--- config.mk ---
export PLATFORM = asap7
export DESIGN_NAME = mvm_acc_quant_flat
export DESIGN_NICKNAME = d
export VERILOG_FILES = /design/src/rtl/nn_pkg.sv /design/src/rtl/mvm_acc_quant_if.sv /design/src/rtl/mvm_acc_quant_lane.sv /design/src/rtl/mvm_acc_quant.sv /design/src/flat_wrapper.sv
export SDC_FILE = /design/constraint.sdc
export NUM_CORES = 1
export LEC_CHECK = 0
export BUFFER_PORTS_ARGS = -buffer_cell BUFx2_ASAP7_75t_R
export CAP_MARGIN = 25
export CORE_ASPECT_RATIO = 1.75
export CORE_UTILIZATION = 54
export CORNER = BC
export CTS_CLUSTER_DIAMETER = 15
export CTS_CLUSTER_SIZE = 25
export DETAILED_ROUTE_END_ITERATION = 6
export PLACE_DENSITY = 0.83
export SLEW_MARGIN = 20
export SYNTH_ARGS = -nofsm -noshare
export SYNTH_HDL_FRONTEND = slang
export SYNTH_HIERARCHICAL = 1
export SYNTH_MINIMUM_KEEP_SIZE = 0
export SYNTH_SLANG_ARGS = --single-unit
--- constraint.sdc ---
# times in ps, capacitances in fF
create_clock -name i_clk_acc -period 380 [get_ports i_clk_acc]
set_input_delay 76 -clock i_clk_acc [delete_from_list [all_inputs] [get_ports i_clk_acc]]
set_output_delay 76 -clock i_clk_acc [all_outputs]
set_load 1 [all_outputs]
--- src/rtl/nn_pkg.sv ---
// Shared types and sizes for the MVM accumulate/quantise stage.
// DIM and NUM_BIT must match the MVM instance this stage sits behind.
package nn_pkg;
  localparam int DIM      = 4;
  localparam int NUM_BIT  = 4;
  localparam int NBIT_MAX = (1 << NUM_BIT) - 1;

  typedef logic [NUM_BIT-1:0] nbit_t;

  typedef enum logic {
    ACCUM = 1'b0,
    HOLD  = 1'b1
  } acc_state_e;
endpackage

--- src/rtl/mvm_acc_quant_if.sv ---
// Bundle of MVM-facing inputs and the valid/ready result port of mvm_acc_quant.
// Handshake: o_y_acc transfers on a cycle with o_valid_acc && i_ready_acc; while o_valid_acc && !i_ready_acc, o_y_acc and o_valid_acc hold.
interface mvm_acc_quant_if import nn_pkg::*; #(
  parameter int NUM_TERMS = 4
);
  localparam int TERM_W = $clog2(NUM_TERMS) + 1;

  logic              i_ismvm_acc;
  nbit_t [DIM-1:0]   i_wx_acc;
  logic              i_clear_acc;
  logic              i_ready_acc;
  logic              o_valid_acc;
  nbit_t [DIM-1:0]   o_y_acc;
  logic [TERM_W-1:0] o_term_acc;
  logic              o_overrun_acc;
  acc_state_e        o_state_acc;

  modport master (
    output i_ismvm_acc, i_wx_acc, i_clear_acc, i_ready_acc,
    input  o_valid_acc, o_y_acc, o_term_acc, o_overrun_acc, o_state_acc
  );

  modport slave (
    input  i_ismvm_acc, i_wx_acc, i_clear_acc, i_ready_acc,
    output o_valid_acc, o_y_acc, o_term_acc, o_overrun_acc, o_state_acc
  );
endinterface

--- src/rtl/mvm_acc_quant_lane.sv ---
// One lane: snapshot of the cumulative MVM counter, modular delta, accumulator
// and the shift/saturate view of the post-capture accumulator value.
module acc_lane import nn_pkg::*; #(
  parameter int ACC_BIT = 8,
  parameter int SHIFT   = 2
) (
  input  logic  clk,
  input  logic  rst_n,
  input  logic  capture,
  input  logic  clear,
  input  logic  last,
  input  nbit_t wx_i,
  output nbit_t y_o
);
  nbit_t              snap_q, snap_d;
  logic [ACC_BIT-1:0] acc_q, acc_d;
  nbit_t              delta;
  logic [ACC_BIT-1:0] acc_sum;
  logic [ACC_BIT-1:0] q;

  // The counter is never cleared by the MVM, so the NUM_BIT-wide subtraction
  // wraps naturally and yields the per-pass increment.
  assign delta   = wx_i - snap_q;
  assign acc_sum = acc_q + ACC_BIT'(delta);
  assign q       = acc_sum >> SHIFT;

  always_comb begin
    y_o = q[NUM_BIT-1:0];
    if (q > ACC_BIT'(NBIT_MAX)) y_o = nbit_t'(NBIT_MAX);
  end

  always_comb begin
    snap_d = snap_q;
    acc_d  = acc_q;
    if (clear) begin
      snap_d = '0;
      acc_d  = '0;
    end else if (capture) begin
      snap_d = wx_i;
      acc_d  = last ? '0 : acc_sum;
    end
  end

  always_ff @(posedge clk) begin
    if (!rst_n) begin
      snap_q <= '0;
      acc_q  <= '0;
    end else begin
      snap_q <= snap_d;
      acc_q  <= acc_d;
    end
  end
endmodule

--- src/rtl/mvm_acc_quant.sv ---
// Accumulates NUM_TERMS MVM passes per lane, then offers the shifted and
// saturated vector on a valid/ready port; a group finishing while held is dropped.
module mvm_acc_quant import nn_pkg::*; #(
  parameter int NUM_TERMS = 4,
  parameter int ACC_BIT   = 8,
  parameter int SHIFT     = 2
) (
  input  logic            i_clk_acc,
  input  logic            i_rst_n_acc,
  mvm_acc_quant_if.slave  acc_if
);
  localparam int TERM_W = $clog2(NUM_TERMS) + 1;

  logic              ismvm_q;
  logic              capture;
  logic              complete;
  logic [TERM_W-1:0] term_q, term_d;
  acc_state_e        state_q, state_d;
  logic              valid_q, valid_d;
  nbit_t [DIM-1:0]   y_q, y_d;
  logic              overrun_q, overrun_d;
  nbit_t [DIM-1:0]   lane_y;

  // Flush wins over a coincident capture, so the capture is masked here.
  assign capture  = ismvm_q && !acc_if.i_ismvm_acc && !acc_if.i_clear_acc;
  assign complete = capture && (term_q == TERM_W'(NUM_TERMS - 1));

  for (genvar g = 0; g < DIM; g++) begin : g_lane
    acc_lane #(
      .ACC_BIT (ACC_BIT),
      .SHIFT   (SHIFT)
    ) u_lane (
      .clk     (i_clk_acc),
      .rst_n   (i_rst_n_acc),
      .capture (capture),
      .clear   (acc_if.i_clear_acc),
      .last    (complete),
      .wx_i    (acc_if.i_wx_acc[g]),
      .y_o     (lane_y[g])
    );
  end

  always_comb begin
    term_d = term_q;
    if (acc_if.i_clear_acc)  term_d = '0;
    else if (complete)       term_d = '0;
    else if (capture)        term_d = term_q + 1'b1;
  end

  always_ff @(posedge i_clk_acc) begin
    if (!i_rst_n_acc) begin
      ismvm_q   <= 1'b0;
      term_q    <= '0;
      state_q   <= ACCUM;
      valid_q   <= 1'b0;
      y_q       <= '0;
      overrun_q <= 1'b0;
    end else begin
      ismvm_q   <= acc_if.i_ismvm_acc;
      term_q    <= term_d;
      state_q   <= state_d;
      valid_q   <= valid_d;
      y_q       <= y_d;
      overrun_q <= overrun_d;
    end
  end

  always_comb begin
    state_d = state_q;
    case (state_q)
      ACCUM:   if (complete) state_d = HOLD;
      HOLD:    if (acc_if.i_ready_acc && !complete) state_d = ACCUM;
      default: state_d = ACCUM;
    endcase
  end

  // A result loads when the port is free or is being drained this cycle;
  // otherwise a finished group is dropped and flagged.
  always_comb begin
    valid_d   = (state_d == HOLD);
    y_d       = y_q;
    overrun_d = 1'b0;
    if (complete) begin
      if (state_q == ACCUM || acc_if.i_ready_acc) y_d = lane_y;
      else                                        overrun_d = 1'b1;
    end
  end

  assign acc_if.o_valid_acc   = valid_q;
  assign acc_if.o_y_acc       = y_q;
  assign acc_if.o_term_acc    = term_q;
  assign acc_if.o_overrun_acc = overrun_q;
  assign acc_if.o_state_acc   = state_q;
endmodule

--- src/flat_wrapper.sv ---
// flat-port wrapper written by rule: the top's interface ports become plain ports
module mvm_acc_quant_flat import nn_pkg::*;
#(
  parameter int NUM_TERMS = 4,
  parameter int ACC_BIT   = 8,
  parameter int SHIFT     = 2
)
  (i_clk_acc, i_rst_n_acc, acc_if_i_ismvm_acc, acc_if_i_wx_acc, acc_if_i_clear_acc, acc_if_i_ready_acc, acc_if_o_valid_acc, acc_if_o_y_acc, acc_if_o_term_acc, acc_if_o_overrun_acc, acc_if_o_state_acc);
  mvm_acc_quant_if #(.NUM_TERMS(NUM_TERMS)) acc_if_i ();
  input  logic i_clk_acc;
  input  logic i_rst_n_acc;
  input wire logic [$bits(acc_if_i.i_ismvm_acc)-1:0] acc_if_i_ismvm_acc;
  input wire logic [$bits(acc_if_i.i_wx_acc)-1:0] acc_if_i_wx_acc;
  input wire logic [$bits(acc_if_i.i_clear_acc)-1:0] acc_if_i_clear_acc;
  input wire logic [$bits(acc_if_i.i_ready_acc)-1:0] acc_if_i_ready_acc;
  output wire logic [$bits(acc_if_i.o_valid_acc)-1:0] acc_if_o_valid_acc;
  output wire logic [$bits(acc_if_i.o_y_acc)-1:0] acc_if_o_y_acc;
  output wire logic [$bits(acc_if_i.o_term_acc)-1:0] acc_if_o_term_acc;
  output wire logic [$bits(acc_if_i.o_overrun_acc)-1:0] acc_if_o_overrun_acc;
  output wire logic [$bits(acc_if_i.o_state_acc)-1:0] acc_if_o_state_acc;
  assign acc_if_i.i_ismvm_acc = acc_if_i_ismvm_acc;
  assign acc_if_i.i_wx_acc = acc_if_i_wx_acc;
  assign acc_if_i.i_clear_acc = acc_if_i_clear_acc;
  assign acc_if_i.i_ready_acc = acc_if_i_ready_acc;
  assign acc_if_o_valid_acc = acc_if_i.o_valid_acc;
  assign acc_if_o_y_acc = acc_if_i.o_y_acc;
  assign acc_if_o_term_acc = acc_if_i.o_term_acc;
  assign acc_if_o_overrun_acc = acc_if_i.o_overrun_acc;
  assign acc_if_o_state_acc = acc_if_i.o_state_acc;
  mvm_acc_quant #(.NUM_TERMS(NUM_TERMS), .ACC_BIT(ACC_BIT), .SHIFT(SHIFT)) u_core (.i_clk_acc(i_clk_acc), .i_rst_n_acc(i_rst_n_acc), .acc_if(acc_if_i));
endmodule
--- asap7_excerpts/config.mk ---
# Some lines of asap7/config.mk
# A value set with ?= is a default, which the design's own settings replace.
export DONT_USE_CELLS          = *x1p*_ASAP7* *xp*_ASAP7*
export DONT_USE_CELLS          += SDF* ICG*
export IO_PLACER_H             ?= M4
export IO_PLACER_V             ?= M5
export MIN_ROUTING_LAYER       ?= M2
export MIN_CLK_ROUTING_LAYER   ?= M4
export MAX_ROUTING_LAYER       ?= M7
--- asap7_excerpts/tech.lef ---
# Some lines of asap7/lef/asap7_tech_1x_201209.lef
LAYER M2
  TYPE ROUTING ;
  DIRECTION HORIZONTAL ;
  WIDTH 0.018 ;
  PITCH 0.045 0.036 ;
END M2
LAYER M3
  TYPE ROUTING ;
  DIRECTION VERTICAL ;
  PITCH 0.036 ;
  WIDTH 0.018 ;
END M3
LAYER M4
  TYPE ROUTING ;
  DIRECTION HORIZONTAL ;
  PITCH 0.048 ;
  WIDTH 0.024 ;
END M4
LAYER M5
  TYPE ROUTING ;
  DIRECTION VERTICAL ;
  PITCH 0.048 ;
  WIDTH 0.024 ;
END M5
LAYER M6
  TYPE ROUTING ;
  DIRECTION HORIZONTAL ;
  PITCH 0.064 ;
  WIDTH 0.032 ;
END M6
LAYER M7
  TYPE ROUTING ;
  DIRECTION VERTICAL ;
  PITCH 0.064 ;
  WIDTH 0.032 ;
  TYPE ROUTING ;
  DIRECTION VERTICAL ;
END M7
# Some lines of asap7/lef/asap7sc7p5t_28_R_1x_220121a.lef
SITE asap7sc7p5t
  CLASS CORE ;
  SIZE 0.054 BY 0.270 ;
END asap7sc7p5t
--- asap7_excerpts/setRC.tcl ---
# Some lines of asap7/setRC.tcl
# Resistance in kohm and capacitance in fF, per um of wire. Final timing uses extracted values instead.
set_layer_rc -layer M2 -resistance 4.62311E-02 -capacitance 1.84542E-01
set_layer_rc -layer M3 -resistance 3.63251E-02 -capacitance 1.53955E-01
set_layer_rc -layer M4 -resistance 2.03083E-02 -capacitance 1.89434E-01
set_layer_rc -layer M5 -resistance 1.93005E-02 -capacitance 1.71593E-01
set_layer_rc -layer M6 -resistance 1.18619E-02 -capacitance 1.76146E-01
set_layer_rc -layer M7 -resistance 1.25311E-02 -capacitance 1.47030E-01
set_wire_rc -signal -resistance 3.23151E-02 -capacitance 1.73323E-01
set_wire_rc -clock -resistance 5.13971E-02 -capacitance 1.44549E-01
--- asap7_excerpts/cells.lib ---
/* Excerpt of the cell library that the flow read, with its values unchanged. It holds, for a
   selection of cell families, the type with the most total area after synthesis of run 1. It also
   covers part of the worst setup path after layout of run 1. Some of that path's arcs have their
   delay table, in full. Where several tables fit an arc's edges, the slowest sets its delay; tables
   that set no delay on this path are left out. The other tables are samples, cut to their first
   index points. Units and nominal conditions, the same in each file, are given once. Other cells,
   attributes and tables are omitted. */
/* asap7/lib/NLDM/asap7sc7p5t_OA_RVT_FF_nldm_211120.lib.gz */
library (asap7sc7p5t_OA_RVT_FF_nldm_211120) {
  delay_model : table_lookup;
  capacitive_load_unit (1,ff);
  leakage_power_unit : "1pW";
  time_unit : "1ps";
  voltage_unit : "1V";
  nom_temperature : 0;
  nom_voltage : 0.77;
  operating_conditions (PVT_0P77V_0C) {
    process : 1;
    temperature : 0;
    voltage : 0.77;
  }
  lu_table_template (delay_template_7x7_x1) {
    variable_1 : input_net_transition;
    variable_2 : total_output_net_capacitance;
  }
  cell (OA211x2_ASAP7_75t_R) {
    area : 0.11664;
    leakage_power () {
      value : 109.87;
    }
    pin (Y) {
      direction : output;
      function : "(A1 * B * C) + (A2 * B * C)";
      max_capacitance : 92.16;
      timing () {
        related_pin : "B";
        timing_sense : positive_unate;
        timing_type : combinational;
        when : "(A1 * A2 * C)";
        cell_fall (delay_template_7x7_x1) {
          index_1 ("5, 10, 20, 40, 80, 160, 320");
          index_2 ("1.44, 2.88, 5.76, 11.52, 23.04, 46.08, 92.16");
          values ( \
            "25.5709, 28.4498, 33.0229, 40.6906, 54.6497, 81.6411, 135.344", \
            "27.1545, 30.0301, 34.6137, 42.2793, 56.2518, 83.2508, 136.919", \
            "30.2822, 33.1619, 37.7473, 45.4664, 59.4371, 86.4662, 140.152", \
            "37.2423, 40.0897, 44.6696, 52.339, 66.1468, 93.1346, 146.809", \
            "48.6831, 51.7503, 56.5542, 64.3494, 78.3568, 105.297, 158.872", \
            "65.2794, 68.6959, 73.9071, 82.1731, 96.3258, 123.216, 176.919", \
            "90.0987, 93.9446, 99.7867, 108.586, 123.282, 150.49, 204.032" \
          );
        }
      }
    }
    pin (A1) {
      direction : input;
      capacitance : 0.541166;
    }
    pin (A2) {
      direction : input;
      capacitance : 0.570419;
    }
    pin (B) {
      direction : input;
      capacitance : 0.437017;
    }
    pin (C) {
      direction : input;
      capacitance : 0.447261;
    }
  }
}
/* asap7/lib/NLDM/asap7sc7p5t_SIMPLE_RVT_FF_nldm_211120.lib.gz */
library (asap7sc7p5t_SIMPLE_RVT_FF_nldm_250407) {
  lu_table_template (delay_template_7x7) {
    variable_1 : input_net_transition;
    variable_2 : total_output_net_capacitance;
  }
  cell (FAx1_ASAP7_75t_R) {
    area : 0.20412;
    cell_leakage_power : 145.43;
    leakage_power () {
      value : 145.43;
    }
    pin (CON) {
      direction : output;
      function : "(!A * !B) + (!A * !CI) + (!B * !CI)";
      max_capacitance : 46.08;
    }
    pin (SN) {
      direction : output;
      function : "(A * B * !CI) + (A * !B * CI) + (!A * B * CI) + (!A * !B * !CI)";
      max_capacitance : 46.08;
    }
    pin (A) {
      direction : input;
      capacitance : 2.04328;
    }
    pin (B) {
      direction : input;
      capacitance : 2.24198;
    }
    pin (CI) {
      direction : input;
      capacitance : 1.65129;
    }
  }
  cell (OR3x1_ASAP7_75t_R) {
    area : 0.08748;
    pin (Y) {
      direction : output;
      function : "(A) + (B) + (C)";
      max_capacitance : 46.08;
      timing () {
        related_pin : "C";
        timing_sense : positive_unate;
        timing_type : combinational;
        cell_fall (delay_template_7x7) {
          index_1 ("5, 10, 20, 40, 80, 160, 320");
          index_2 ("0.72, 1.44, 2.88, 5.76, 11.52, 23.04, 46.08");
          values ( \
            "19.7481, 22.3152, 26.5745, 33.9556, 47.627, 74.3527, 127.546", \
            "20.6325, 23.1986, 27.4568, 34.8433, 48.5186, 75.2448, 128.466", \
            "22.3352, 24.8895, 29.1497, 36.5426, 50.231, 76.9363, 130.167", \
            "24.8863, 27.5249, 31.9081, 39.4055, 53.1461, 79.8719, 133.097", \
            "28.8688, 31.6153, 36.1276, 43.787, 57.6517, 84.5071, 137.781", \
            "35.5537, 38.5003, 43.2339, 51.0964, 65.1403, 92.0723, 145.468", \
            "46.9844, 50.262, 55.4162, 63.687, 78.1133, 105.19, 158.615" \
          );
        }
      }
    }
    pin (A) {
      direction : input;
      capacitance : 0.653695;
    }
    pin (B) {
      direction : input;
      capacitance : 0.613187;
    }
    pin (C) {
      direction : input;
      capacitance : 0.646268;
    }
  }
  cell (XNOR2x2_ASAP7_75t_R) {
    area : 0.16038;
    cell_leakage_power : 154.365;
    leakage_power () {
      value : 154.365;
    }
    pin (Y) {
      direction : output;
      function : "(A * B) + (!A * !B)";
      max_capacitance : 92.16;
    }
    pin (A) {
      direction : input;
      capacitance : 1.08224;
    }
    pin (B) {
      direction : input;
      capacitance : 1.01434;
    }
  }
}
/* asap7/lib/NLDM/asap7sc7p5t_SEQ_RVT_FF_nldm_220123.lib */
library (asap7sc7p5t_SEQ_RVT_FF_nldm_220123) {
  power_lut_template (passive_power_template_7x1) {
    variable_1 : input_transition_time;
  }
  cell (DFFHQNx1_ASAP7_75t_R) {
    area : 0.2916;
    leakage_power () {
      value : 150.698;
    }
    pin (QN) {
      direction : output;
      function : "IQN";
      max_capacitance : 46.08;
    }
    pin (CLK) {
      direction : input;
      capacitance : 0.52201;
      internal_power () {
        when : "(!D * !QN)";
        fall_power (passive_power_template_7x1) {
          index_1 ("5, 10");
          values ( \
            "0.729938, 0.724046" \
          );
        }
      }
    }
    pin (D) {
      direction : input;
      capacitance : 0.62135;
    }
    ff (IQN,IQNN) {
      clocked_on : "CLK";
      next_state : "!D";
    }
  }
}
---- The excerpt's cells in the synthesized netlist of run 1 ----
cells by type
  library cell                   count  total area (um2)
  DFFHQNx1                       70     20.412
  OA211x2                        35     4.082
  XNOR2x2                        25     4.010
  FAx1                           16     3.266
  OR3x1                          14     1.225
  types not in the excerpt (33)  333    30.516
  all cells                      493    63.510

---- Cell delays on the worst setup path of the routed design of run 1 ----
With extracted wires. A load is pins plus wire; the timer also models wire resistance, so a delay can differ from the table's value at that load.
launch
  path kind ............................... reg-to-reg
  launch clock arrival .................... 47.0 ps
arcs
  library cell  timing arc  transitions   wire delay to the input (ps)  input slew (ps)  output load (fF)  cell delay (ps)  output arrival (ps)
  DFFHQNx1      CLK -> QN   rise -> fall  0.0                           17.4             4.09              48.7             95.7
  OR2x2         B -> Y      fall -> fall  0.3                           31.7             1.69              23.9             119.9
  FAx1          CI -> CON   fall -> rise  0.1                           9.2              1.21              17.3             137.3
  XNOR2x2       B -> Y      rise -> rise  0.1                           35.0             1.17              26.6             164.0
  XNOR2x2       B -> Y      rise -> fall  0.1                           8.6              2.30              26.9             191.1
  FAx1          B -> CON    fall -> rise  0.1                           10.9             2.06              23.7             214.9
  INVx2         A -> Y      rise -> fall  0.1                           40.8             4.07              14.9             229.9
  FAx1          CI -> CON   fall -> rise  0.3                           19.9             1.64              22.9             253.1
  INVx1         A -> Y      rise -> fall  0.1                           38.0             1.87              14.3             267.5
  OR3x1         C -> Y      fall -> fall  0.0                           18.3             1.29              24.0             291.6
  XNOR2x2       B -> Y      fall -> fall  0.2                           12.3             3.46              23.4             315.2
  OR3x2         C -> Y      fall -> fall  0.3                           13.9             0.92              24.9             340.4
  OR4x1         B -> Y      fall -> fall  0.1                           8.6              0.51              23.6             364.1
  OA211x2       B -> Y      fall -> fall  0.0                           10.4             0.74              25.9             390.1
end of the path
  arrival time ............................ 390.1 ps
  required time ........................... 425.9 ps
  path slack .............................. 35.8 ps

==> results, run 1 <==
- The floorplan step set the die height to 16.3 µm.
- The clock tree synthesis step divided the H-tree into 3 levels.
- For flop-to-flop paths, the worst setup slack is 36 ps.
- The total DRC errors in the routed layout is 0.
- The number of DRC markers in iteration 0 is 84.
- The portion of the post-synthesis area used by sequential elements is 32.1%.
- Post-CTS timing repair inserted 0 buffers for setup.
- Setup violations remaining at the end of the flow were counted as 0.
- The post-layout instance count excluding filler cells is 661.
- The detail-routed via count per cell is 6.76.
- The hold buffer count at CTS is 0.
- The number of resized instances in the post-cts repair step is 0.
- The number of global-route vias before repair is 4,402.
- Final hold analysis gives a worst-case slack of 46.1 ps.
- The number of max-slew violations in the final report is 0.
- The fraction of registers with async set or reset after synthesis is 0%.
- The number of nets with antenna violations after routing is 0.
- The TritonCTS clock tree is built.
- The detailed-route wire length is 1.16 mm.
- Clock skew on the completed layout was measured at 2.81 ps.
- The final critical path takes up 90.6% of the cycle.
- The critical path launch point type is a flip-flop.
- The static leakage is 50.5 nW.
- The width of the die is 10.2 µm.
- The starting density of the core is 55.5%.
- The number of filler instances in the final layout is 575.
- The net count after synthesis is 530.
- For the worst-skew pair, the clock arrives at the later sink with an insertion delay of 48 ps.
- The synthesized design contains 70 register bits.
- The clock root buffer is BUFx4_ASAP7_75t_R.
- The number of clock buffers inserted by TritonCTS is 9.
- The total power density per cell area is 8800 nW/µm².
- The tool flagged a number of max-cap violations equal to 0.
- 43 I/O pins were placed.
- Setup repair after global routing left no endpoint under its margin.
- The floorplan die area is 167 µm².
- The data required time at the worst endpoint is 426 ps.
- The placed wire-length estimate is 862 µm.
- The number of cell rows is 52.
- In this run the worst hold path is classified as in2reg.
- Headroom to the max-slew limit came out at 62.2%.
- The actual slew at the worst max-slew pin is 121 ps.
- After detailed routing, the average wire length per cell comes to 1.76 µm.
- The number of failing hold endpoints at the final stage is 0.
- The first global-routing pass estimated 1.91 mm of wire.
- Of the cells placed in the final design, the portion with a size suffix greater than 1 is 43.4%.
- The aggregate global routing overflow is 0.
- The worst setup path is captured at a flip-flop.
- The repair_antennas step left the layout with diodes totalling 0.
- After clock tree synthesis, the clock-pin slew on the worst setup and hold paths is 18 ps.
- Routability-driven placement finished with a final weighted congestion of 0.571.
- Leaving out fill and tap cells, the most frequent cells in the layout are 70 x DFFHQNx1_ASAP7_75t_R, 65 x INVx1_ASAP7_75t_R, 42 x BUFx2_ASAP7_75t_R.
- Data on the critical path arrives at its endpoint at 390 ps.
- By startpoint and endpoint, the worst setup path is classified as reg2reg.
- The layout overhead on the synthesized area is 15.0%.
- The worst-case IR drop observed on VDD is 3.95 mV.
- The instance count after placement with tap cells included is 645.
- The library cell used most frequently in the layout, excluding fill and tap cells, is DFFHQNx1_ASAP7_75t_R.
- The mean post-synth cell area is 0.129 µm².
- The count of TritonRoute iterations in the first routing pass is 4.
- The longest clock path from root to sink contains 2 buffers.
- The clock net in this run drives a total of 70 sinks.
- The area inside the core boundary is 114 µm².
- The final net count is 589.
- The count of buffers added on input and output ports is 42.
- The Yosys step of the flow raised 37 warnings.
- The post-synthesis cell count is 493.
- The upper clock frequency limit is 2910 MHz.
- The maximum number of pins on one net before global-route repair is 30.
- The combined global-route utilization of all metal layers is 8.90%.
- For this block, the via count after detailed routing is 4,469.
- In the synthesized netlist the dominant register cell turns out to be DFFHQNx1_ASAP7_75t_R.
- The count of different cell masters after synthesis is 38.
- The shortest period the worst path allows is 344 ps.
- The flow ran to the end, and the final reports show no timing, DRC or antenna violations.
- The synthesized area is 63.5 µm².
- Of all nets on the critical path, the largest fanout is 5.
==> final timing paths <==
| kind | startpoint | endpoint | depth (start not counted) |
|---|---|---|---|
| max | u_core/g_lane[3].u_lane/snap_q[0] | u_core/acc_if.o_y_acc[14] | 13 |
| min | acc_if_i_ismvm_acc | u_core/ismvm_q | 2 |
| min reg2reg | u_core/g_lane[0].u_lane/acc_q[1] | u_core/g_lane[0].u_lane/acc_q[1] | 2 |
| max reg2reg | u_core/g_lane[3].u_lane/snap_q[0] | u_core/acc_if.o_y_acc[14] | 13 |
==> sequential cells by signal, summed over array words and instances (netlist names) <==
register                     count
u_core/g_lane.u_lane/acc_q      32
u_core/acc_if.o_y_acc           16
u_core/g_lane.u_lane/snap_q     16
u_core/acc_if.o_term_acc         3
u_core/acc_if.o_overrun_acc      1
u_core/acc_if.o_valid_acc        1
u_core/ismvm_q                   1
==> kinds of logic after synthesis <==
| group | after synthesis | share of synthesized area (%) |
|---|---|---|
| and+or+nand+nor | 172 | 25.6 |
| AOI/OAI and AO/OA | 115 | 21.3 |
| buffers and inverters | 85 | 6.86 |
| DFF | 70 | 32.1 |
| xor gates and xnor gates | 35 | 9.00 |
| adders and majority gates | 16 | 5.14 |
==> stage by stage <==
step | area [µm²] | TNS, ps | util (%) | worst slack, ps | total power, mW
after floorplan | 63.5 | 0 | - | 9.23 | 0.336
after global placement | 70.3 | -6.81 | 61.4 | -1.96 | 0.350
after detailed placement | 70.3 | -51.6 | 61.4 | -5.61 | 0.351
after CTS | 73.0 | 0 | 63.8 | 36.5 | 0.644
after global routing | 73.0 | 0 | 63.8 | 26.4 | 0.654
final | 73.0 | 0 | 63.8 | 35.8 | 0.643
==> cell type report <==
cell class                 instances  area [µm²]  share of cell area, %
clock inverter                     1      0.0729                 0.0998
sequential                        70        20.4                   27.9
multi-input combinational        338        38.7                   53.0
inverter                          68        3.02                   4.13
tap                              104        3.03                   4.15
clock buffer                      15        2.70                   3.69
timing repair buffer              65        5.07                   6.95
==> cell usage after synthesis (2+ instances only) <==
master | instances | share of area, %
DFFHQNx1_ASAP7_75t_R | 70 | 32
INVx1_ASAP7_75t_R | 65 | 4.5
OA21x2_ASAP7_75t_R | 38 | 6.1
OA211x2_ASAP7_75t_R | 35 | 6.4
NOR2x1_ASAP7_75t_R | 32 | 4.4
NAND2x1_ASAP7_75t_R | 29 | 4.0
AND2x2_ASAP7_75t_R | 26 | 3.6
XNOR2x2_ASAP7_75t_R | 25 | 6.3
AND3x1_ASAP7_75t_R | 19 | 2.6
OR4x1_ASAP7_75t_R | 19 | 3.1
FAx1_ASAP7_75t_R | 16 | 5.1
BUFx2_ASAP7_75t_R | 14 | 1.6
OR3x1_ASAP7_75t_R | 14 | 1.9
OR3x2_ASAP7_75t_R | 12 | 1.9
AO21x1_ASAP7_75t_R | 10 | 1.4
AO22x1_ASAP7_75t_R | 7 | 1.4
XNOR2x1_ASAP7_75t_R | 7 | 1.9
AO21x2_ASAP7_75t_R | 5 | 0.80
OAI22x1_ASAP7_75t_R | 5 | 1.1
OR2x2_ASAP7_75t_R | 5 | 0.69
AND4x1_ASAP7_75t_R | 4 | 0.64
NAND3x1_ASAP7_75t_R | 4 | 1.0
AND3x2_ASAP7_75t_R | 3 | 0.48
AO31x2_ASAP7_75t_R | 3 | 1.1
AOI211x1_ASAP7_75t_R | 3 | 0.83
AOI21x1_ASAP7_75t_R | 3 | 0.55
AOI22x1_ASAP7_75t_R | 3 | 0.69
INVx2_ASAP7_75t_R | 3 | 0.28
XOR2x2_ASAP7_75t_R | 3 | 0.76
BUFx3_ASAP7_75t_R | 2 | 0.28
OR5x1_ASAP7_75t_R | 2 | 0.37
==> per-layer routing <==
layer	global-route usage, %	up-vias	wire length, µm
M7	0	-	0
M6	0	0	0
M5	2.62	0	27
M4	2.83	28	78
M3	20.1	182	639
M2	17.4	2507	416
M1	-	1752	-
==> report_power, final <==
part	total (mW)	leakage, nW	internal, mW	switching [mW]
clock network	0.302	2.51	0.193	0.110
logic	0.0595	36.4	0.0282	0.0313
registers	0.281	11.5	0.279	0.00250
total	0.643	50.5	0.499	0.143
==> critical path, cell delays in order (launching register included) <==
cell and delay (ps):
DFFHQNx1_ASAP7_75t_R 49, OR2x2_ASAP7_75t_R 24, FAx1_ASAP7_75t_R 17, XNOR2x2_ASAP7_75t_R 27
XNOR2x2_ASAP7_75t_R 27, FAx1_ASAP7_75t_R 24, INVx2_ASAP7_75t_R 15, FAx1_ASAP7_75t_R 23
INVx1_ASAP7_75t_R 14, OR3x1_ASAP7_75t_R 24, XNOR2x2_ASAP7_75t_R 23, OR3x2_ASAP7_75t_R 25
OR4x1_ASAP7_75t_R 24, OA211x2_ASAP7_75t_R 26
Note: power is estimated with default switching activity, not from simulation.
==> inputs of run 2 (changes only) <==
--- a/config.mk
+++ b/config.mk
@@ -5,15 +5,15 @@
 export SDC_FILE = /design/constraint.sdc
 export NUM_CORES = 1
 export LEC_CHECK = 0
-export BUFFER_PORTS_ARGS = -buffer_cell BUFx2_ASAP7_75t_R
+export BUFFER_PORTS_ARGS = -buffer_cell BUFx4_ASAP7_75t_R
 export CAP_MARGIN = 25
 export CORE_ASPECT_RATIO = 1.75
-export CORE_UTILIZATION = 54
+export CORE_UTILIZATION = 30
 export CORNER = BC
 export CTS_CLUSTER_DIAMETER = 15
 export CTS_CLUSTER_SIZE = 25
 export DETAILED_ROUTE_END_ITERATION = 6
-export PLACE_DENSITY = 0.83
+export PLACE_DENSITY = 0.53
 export SLEW_MARGIN = 20
 export SYNTH_ARGS = -nofsm -noshare
 export SYNTH_HDL_FRONTEND = slang
==> constraint.sdc (replaced) <==
# times in ps, capacitances in fF
create_clock -name i_clk_acc -period 390 [get_ports i_clk_acc]
set_input_delay 78 -clock i_clk_acc [delete_from_list [all_inputs] [get_ports i_clk_acc]]
set_output_delay 78 -clock i_clk_acc [all_outputs]
set_load 1 [all_outputs]
==> results, run 2 (synthesized netlist as in run 1, its figures left out) <==
- The post-CTS setup buffer count is 0.
- The critical path goes through OR2x2, FAx1, XNOR2x2, XNOR2x2, FAx1, INVx2, FAx1, INVx1, OR3x1, XNOR2x2, OR3x2, OR4x1, OA211x2.
- Entering global routing, the biggest net connects 30 pins.
- The antenna diode instance count is 0.
- At the end of the flow, the number of nets in the layout was 591.
- The mean routed wirelength per cell is 1.79 µm.
- Once the clock tree was built, the resizer swapped 0 gates to a different size.
- The post-CTS clock slew at the launch and capture registers of the worst setup and hold paths is 20 ps.
- The global-route wire length before repair is 2.05 mm.
- Setup repair after global routing left no endpoint under its margin.
- The worst register-to-register path has a setup slack of 45 ps.
- The run finished with clean final reports.
- The hold slack is 47.1 ps.
- The analysis attributes to cell leakage a power of 51.7 nW.
- For this design the top-level I/O count stands at 43.
- The share of the clock period used by the worst path is 88.4%.
- The worst pin sits at a relative slew slack of 64.0%.
- The die covers 276 µm².
- The completed layout was analyzed and its total power is 0.580 mW.
- In the final layout, the share of cells above drive strength 1 is 43.6%.
- In this run, the number of DRC markers left after iteration 0 of detailed routing was 71.
- The vertical die dimension is 21.2 µm.
- The number of cell rows is 70.
- The pre-CTS setup slack is -2.49 ps.
- The critical-path maximum fanout is 5.
- The worst vdd rail ir drop is 2.75 mV.
- The class of the most critical hold timing path is reg2reg.
- The starting density of the core is 30.7%.
- The aggregate global routing overflow is 0.
- Global routing used 5.76% of the available tracks across all layers.
- STA puts the critical path data required time at 437 ps.
- In the layout the commonest cells are 70 x DFFHQNx1_ASAP7_75t_R, 65 x INVx1_ASAP7_75t_R, 51 x BUFx4_ASAP7_75t_R.
- Clock latency on the worst-skew pair, taken at its later pin, is 49 ps.
- The critical path launch point type is a flip-flop.
- The total power density per cell area is 7740 nW/µm².
- By startpoint and endpoint, the worst setup path is classified as reg2reg.
- The number of vias after detailed routing is 4,329.
- At the pin with the least slew margin, the transition time is 115 ps.
- Dividing the detail-routed via count by the number of cells gives 6.19.
- The worst setup path is captured at a flip-flop.
- Counting I/O delays and the setup requirement, the final critical path takes 345 ps.
- Buffers placed on the I/O ports in this run total 42.
- Summed over all nets, the half-perimeter wirelength after detailed placement is 920 µm.
- The buffering stage count on the worst path with inverters included is 2.
- TritonCTS built the clock tree.
- The region available for standard cell placement spans 207 µm².
- The H-tree depth is 3.
- Data arrives at the worst endpoint at 392 ps.
- The setup clock skew after layout is 4.15 ps.
- Compared with the post-synthesis result, the final layout area differs by 18.0%.
- The number of clock buffers added by TritonCTS is 9.
- u_core/g_lane.u_lane/acc_q holds more flip-flops than any other register.
- The worst path setup slack after routing is 45.1 ps.
- In this run the horizontal extent of the chip is 13.0 µm.
- The launch point of the worst path is u_core/g_lane[2].u_lane/snap_q[0].
- The total DRC errors in the routed layout is 0.
- The worst register-to-register path begins at u_core/g_lane[2].u_lane/snap_q[0].
- Before antenna repair, the detailed router went through 3 iterations.
- Max-cap violations in this run came to 0.
- Buffers inserted to repair hold after CTS numbered 0.
- Static timing analysis puts the maximum clock frequency at 2900 MHz.
- The routed design has 1.25 mm of wire.
- The number of global-route vias before repair came to 4,283.
- The leading cell type in the layout, fill and taps excluded is DFFHQNx1_ASAP7_75t_R.
- On the critical path, the stage with the largest delay is an instance of DFFHQNx1_ASAP7_75t_R.
- The number of max-slew violations in the final report was 0.
- The routability congestion estimate from global placement is 0.513.
- The number of flip-flops in the largest register is 32.
- In this run the most critical hold path is launched from u_core/g_lane[0].u_lane/acc_q[1].
- The number of failing hold endpoints at the final stage was 0.
- The cell type group with the largest total delay on the critical path is simple AND/OR/NAND/NOR gates.
- The number of buffers between clock root and the deepest sink is 2.
- The number of setup violations in the final report is 0.
- CTS placed an instance of BUFx4_ASAP7_75t_R at the clock tree root.
- The number of nets with antenna violations after routing is 0.
- For this run, the slowest stage of the critical path takes 49 ps.
- For this design, the sink count on the clock tree is 70.
[run 2: path summary, 6_finish.rpt]
path / cells after the start / to
worst max-delay path: 13 / u_core/acc_if.o_y_acc[8]
worst min-delay path: 2 / u_core/g_lane[0].u_lane/acc_q[1]
worst max register to register: 13 / u_core/acc_if.o_y_acc[8]
worst min register to register: 2 / u_core/g_lane[0].u_lane/acc_q[1]
[run 2: final cells by class]
cell class | instances | area, µm²
Clock buffer | 11 | 1.79
Sequential cell | 70 | 20.4
Timing Repair Buffer | 67 | 6.47
Clock inverter | 5 | 0.423
Inverter | 68 | 3.02
Fill cell | 1006 | 132
Tap cell | 140 | 4.08
Multi-Input combinational cell | 338 | 38.7
[run 2: through the flow]
| stage | utilization (%) | setup TNS, ps | cells | instance area (µm²) |
|---|---|---|---|---|
| 3_5_place_dp | 35.1 | -9.49 | 683 | 72.7 |
| 5_1_grt | 36.2 | 0 | 699 | 74.9 |
| 3_3_place_gp | 35.1 | -3.27 | 683 | 72.7 |
| 6_report | 36.2 | 0 | 699 | 74.9 |
| 2_1_floorplan | - | 0 | 493 | 63.5 |
| 4_1_cts | 36.2 | 0 | 699 | 74.9 |
[run 2: layer usage]
layer  wire length [µm]  GRT usage [%]
M7                    0              0
M3                  673           12.4
M4                   49           1.45
M5                   28           1.69
M2                  500           12.3
M6                    0              0
[run 2: power breakdown]
group | internal, mW | switching, mW | total, mW
Clock | 0.131 | 0.115 | 0.246
Combinational | 0.0299 | 0.0305 | 0.0605
Sequential | 0.271 | 0.00238 | 0.274
Total | 0.432 | 0.148 | 0.580
[run 2: worst register-to-register path, stage delays in order (launching register included)]
cell and delay [ps]:
DFFHQNx1_ASAP7_75t_R 49, OR2x2_ASAP7_75t_R 25, FAx1_ASAP7_75t_R 17, XNOR2x2_ASAP7_75t_R 26, XNOR2x2_ASAP7_75t_R 27, FAx1_ASAP7_75t_R 24, INVx2_ASAP7_75t_R 15, FAx1_ASAP7_75t_R 23
INVx1_ASAP7_75t_R 15, OR3x1_ASAP7_75t_R 24, XNOR2x2_ASAP7_75t_R 23, OR3x2_ASAP7_75t_R 25, OR4x1_ASAP7_75t_R 24, OA211x2_ASAP7_75t_R 26
==> inputs of run 3 (changes only) <==
--- a/config.mk
+++ b/config.mk
@@ -14,6 +14,7 @@
 export CTS_CLUSTER_SIZE = 25
 export DETAILED_ROUTE_END_ITERATION = 6
 export PLACE_DENSITY = 0.53
+export REMOVE_ABC_BUFFERS = 1
 export SLEW_MARGIN = 20
 export SYNTH_ARGS = -nofsm -noshare
 export SYNTH_HDL_FRONTEND = slang
==> results, run 3 (synthesized netlist as in run 1, its figures left out) <==
- For the worst-skew pair, the clock arrives at the later sink with an insertion delay of 49 ps.
- The hold slack is 47.6 ps.
- In the final layout, the multi-input gates occupy 38.7 µm².
- Gates resized during post-CTS repair numbered 0.
- The number of setup violations in the final report is 0.
- The first routing iteration left 76 violations.
- After clock tree synthesis, the clock-pin slew on the worst setup and hold paths is 20 ps.
- Across every metal layer, demand over resource in global routing totals 5.64%.
- The TritonCTS clock tree is built.
- Once the floorplan was initialized, standard cells occupied 30.7% of the core.
- Entering global routing, the biggest net connects 30 pins.
- The setup clock skew after layout is 3.75 ps.
- The layout overhead on the synthesized area is 17.9%.
- The data required time at the worst endpoint is 436 ps.
- Routability-driven placement finished with a final weighted congestion of 0.534.
- The number of nets with antenna violations after routing is 0.
- The highest-delay cell along the critical path is DFFHQNx1_ASAP7_75t_R.
- The static leakage is 51.5 nW.
- The sequential cells in the finished layout cover a total of 20.4 µm².
- The mean routed wirelength per cell is 1.79 µm.
- The largest stage delay on the critical path is 50 ps.
- The floorplan die area is 276 µm².
- The total power draw is 0.590 mW.
- Wires add up to 1.25 mm.
- The actual slew at the worst max-slew pin is 116 ps.
- The number of max-slew violations in the final report came to 0.
- The H-tree depth is 3.
- The placed wire-length estimate is 922 µm.
- Input and output buffers added on the ports amount to 42.
- Timing would allow up to 2870 MHz.
- After global routing the overflow that remains totals 0.
- The tree is rooted in a BUFx4_ASAP7_75t_R.
- The floorplan step set the die width to 13.0 µm.
- Setup repair after global routing left no endpoint under its margin.
- The total power density per cell area is 7880 nW/µm².
- The global-route wire length before repair is 1.99 mm.
- The cell count of the worst hold path is 2.
- Summed over all failing endpoints, the final setup total negative slack is 0 ps.
- Of the cells placed in the final design, the portion with a size suffix greater than 1 is 43.4%.
- The number of vias after detailed routing is 4,294.
- The final net count is 589.
- In this run the standard cell core region covers 207 µm².
- The kind of end point of the critical path is a flip-flop.
- The worst path uses 89.5% of the clock period.
- The data arrival time of the worst path is 395 ps.
- The tree built by TritonCTS fans out to 70 sinks.
- The antenna diode instance count is 0.
- The shortest period the worst path allows is 349 ps.
- Measured in cells, the most critical reg-to-reg path has a length of 13.
- The number of global-route vias before repair is 4,253.
- The top cell types in the final layout, fill and taps aside, are 70 x DFFHQNx1_ASAP7_75t_R, 65 x INVx1_ASAP7_75t_R, 51 x BUFx4_ASAP7_75t_R.
- The worst setup slack for register-to-register paths is 41 ps.
- Traced cell by cell, the critical path runs through OR2x2, FAx1, XNOR2x2, XNOR2x2, FAx1, INVx2, FAx1, INVx1, OR3x1, XNOR2x2, OR3x2, OR4x1, OA211x2.
- The buffering stage count on the worst path with inverters included is 2.
- The number of cell rows is 70.
- The number of flip-flops in the largest register is 32.
- The post-CTS setup buffer count is 0.
- 43 I/O pins were placed.
- The tool flagged a number of max-cap violations equal to 0.
- The count of TritonRoute iterations in the first routing pass is 3.
- The critical path launch point type is a flip-flop.
- The worst vdd rail ir drop is 2.82 mV.
- In this design, the largest share of critical-path delay is due to simple AND/OR/NAND/NOR gates.
- The critical-path maximum fanout is 5.
- The register bank with the most flops is u_core/g_lane.u_lane/acc_q.
- The leading cell type in the layout, fill and taps excluded is DFFHQNx1_ASAP7_75t_R.
- The flow ran to the end, and the final reports show no timing, DRC or antenna violations.
- The class of the most critical hold timing path is reg2reg.
- The instance count on the critical path is 13.
- The number of buffers between clock root and the deepest sink is 2.
- The detail-routed via count per cell is 6.16.
- Counting the fill cells in the layout gives 1,019.
- Measured against its own limit, the worst slew margin works out to 63.6%.
- After detailed routing, the number of remaining DRC violations is 0.
- The worst setup path is of the reg2reg kind.
- The number of failing hold endpoints at the final stage is 0.
- The number of clock buffers added by TritonCTS is 9.
- The floorplan step set the die height to 21.2 µm.
- The hold buffer count at CTS is 0.
==> run 3: cell types whose count changed in the layout (fill, tap and decap cells not counted) <==
cell and change:
INVx5_ASAP7_75t_R -2, BUFx3_ASAP7_75t_R -2, BUFx2_ASAP7_75t_R +1, BUFx12_ASAP7_75t_R +1
==> run 3: worst paths after layout <==
path	startpoint	to
setup reg to reg	u_core/g_lane[1].u_lane/snap_q[0]	u_core/acc_if.o_y_acc[7]
hold / removal	u_core/g_lane[0].u_lane/acc_q[1]	u_core/g_lane[0].u_lane/acc_q[1]
hold reg to reg	u_core/g_lane[0].u_lane/acc_q[1]	u_core/g_lane[0].u_lane/acc_q[1]
setup / recovery	u_core/g_lane[1].u_lane/snap_q[0]	u_core/acc_if.o_y_acc[7]
==> run 3: stage by stage <==
step                      setup slack [ps]  utilization [%]  cell area [µm²]  std cells
after floorplan                       16.8                -             62.2        476
after global placement               -1.51             35.0             72.6        681
after detailed placement             -5.38             35.0             72.6        681
after CTS                             41.6             36.1             74.9        697
after global routing                  28.7             36.1             74.9        697
final                                 41.0             36.1             74.9        697
==> run 3: layout make-up <==
| type | count | share of cell area (%) |
|---|---|---|
| Timing Repair Buffer | 65 | 8.41 |
| Inverter | 68 | 4.03 |
| Sequential cell | 70 | 27.3 |
| Tap cell | 140 | 5.45 |
| Multi-Input combinational cell | 338 | 51.7 |
| Clock buffer | 13 | 2.80 |
| Clock inverter | 3 | 0.292 |
==> run 3: tightest hold or removal path, stage by stage (launching register included) <==
cell and delay, ps:
DFFHQNx1_ASAP7_75t_R 40, OAI22x1_ASAP7_75t_R 7, AND2x2_ASAP7_75t_R 14
==> run 3: routing by layer <==
layer	routed length (µm)	track usage, %	vias to the layer above
M7	0	0	-
M4	67	1.45	30
M3	671	12.3	149
M5	30	1.92	0
M1	-	-	1754
M6	0	0	0
M2	478	11.5	2361
==> run 3: where the power goes <==
part / total (mW) / switching, mW / internal, mW
Sequential: 0.274 / 0.00237 / 0.271
Clock: 0.256 / 0.109 / 0.147
Combinational: 0.0603 / 0.0303 / 0.0299
Total: 0.590 / 0.141 / 0.449
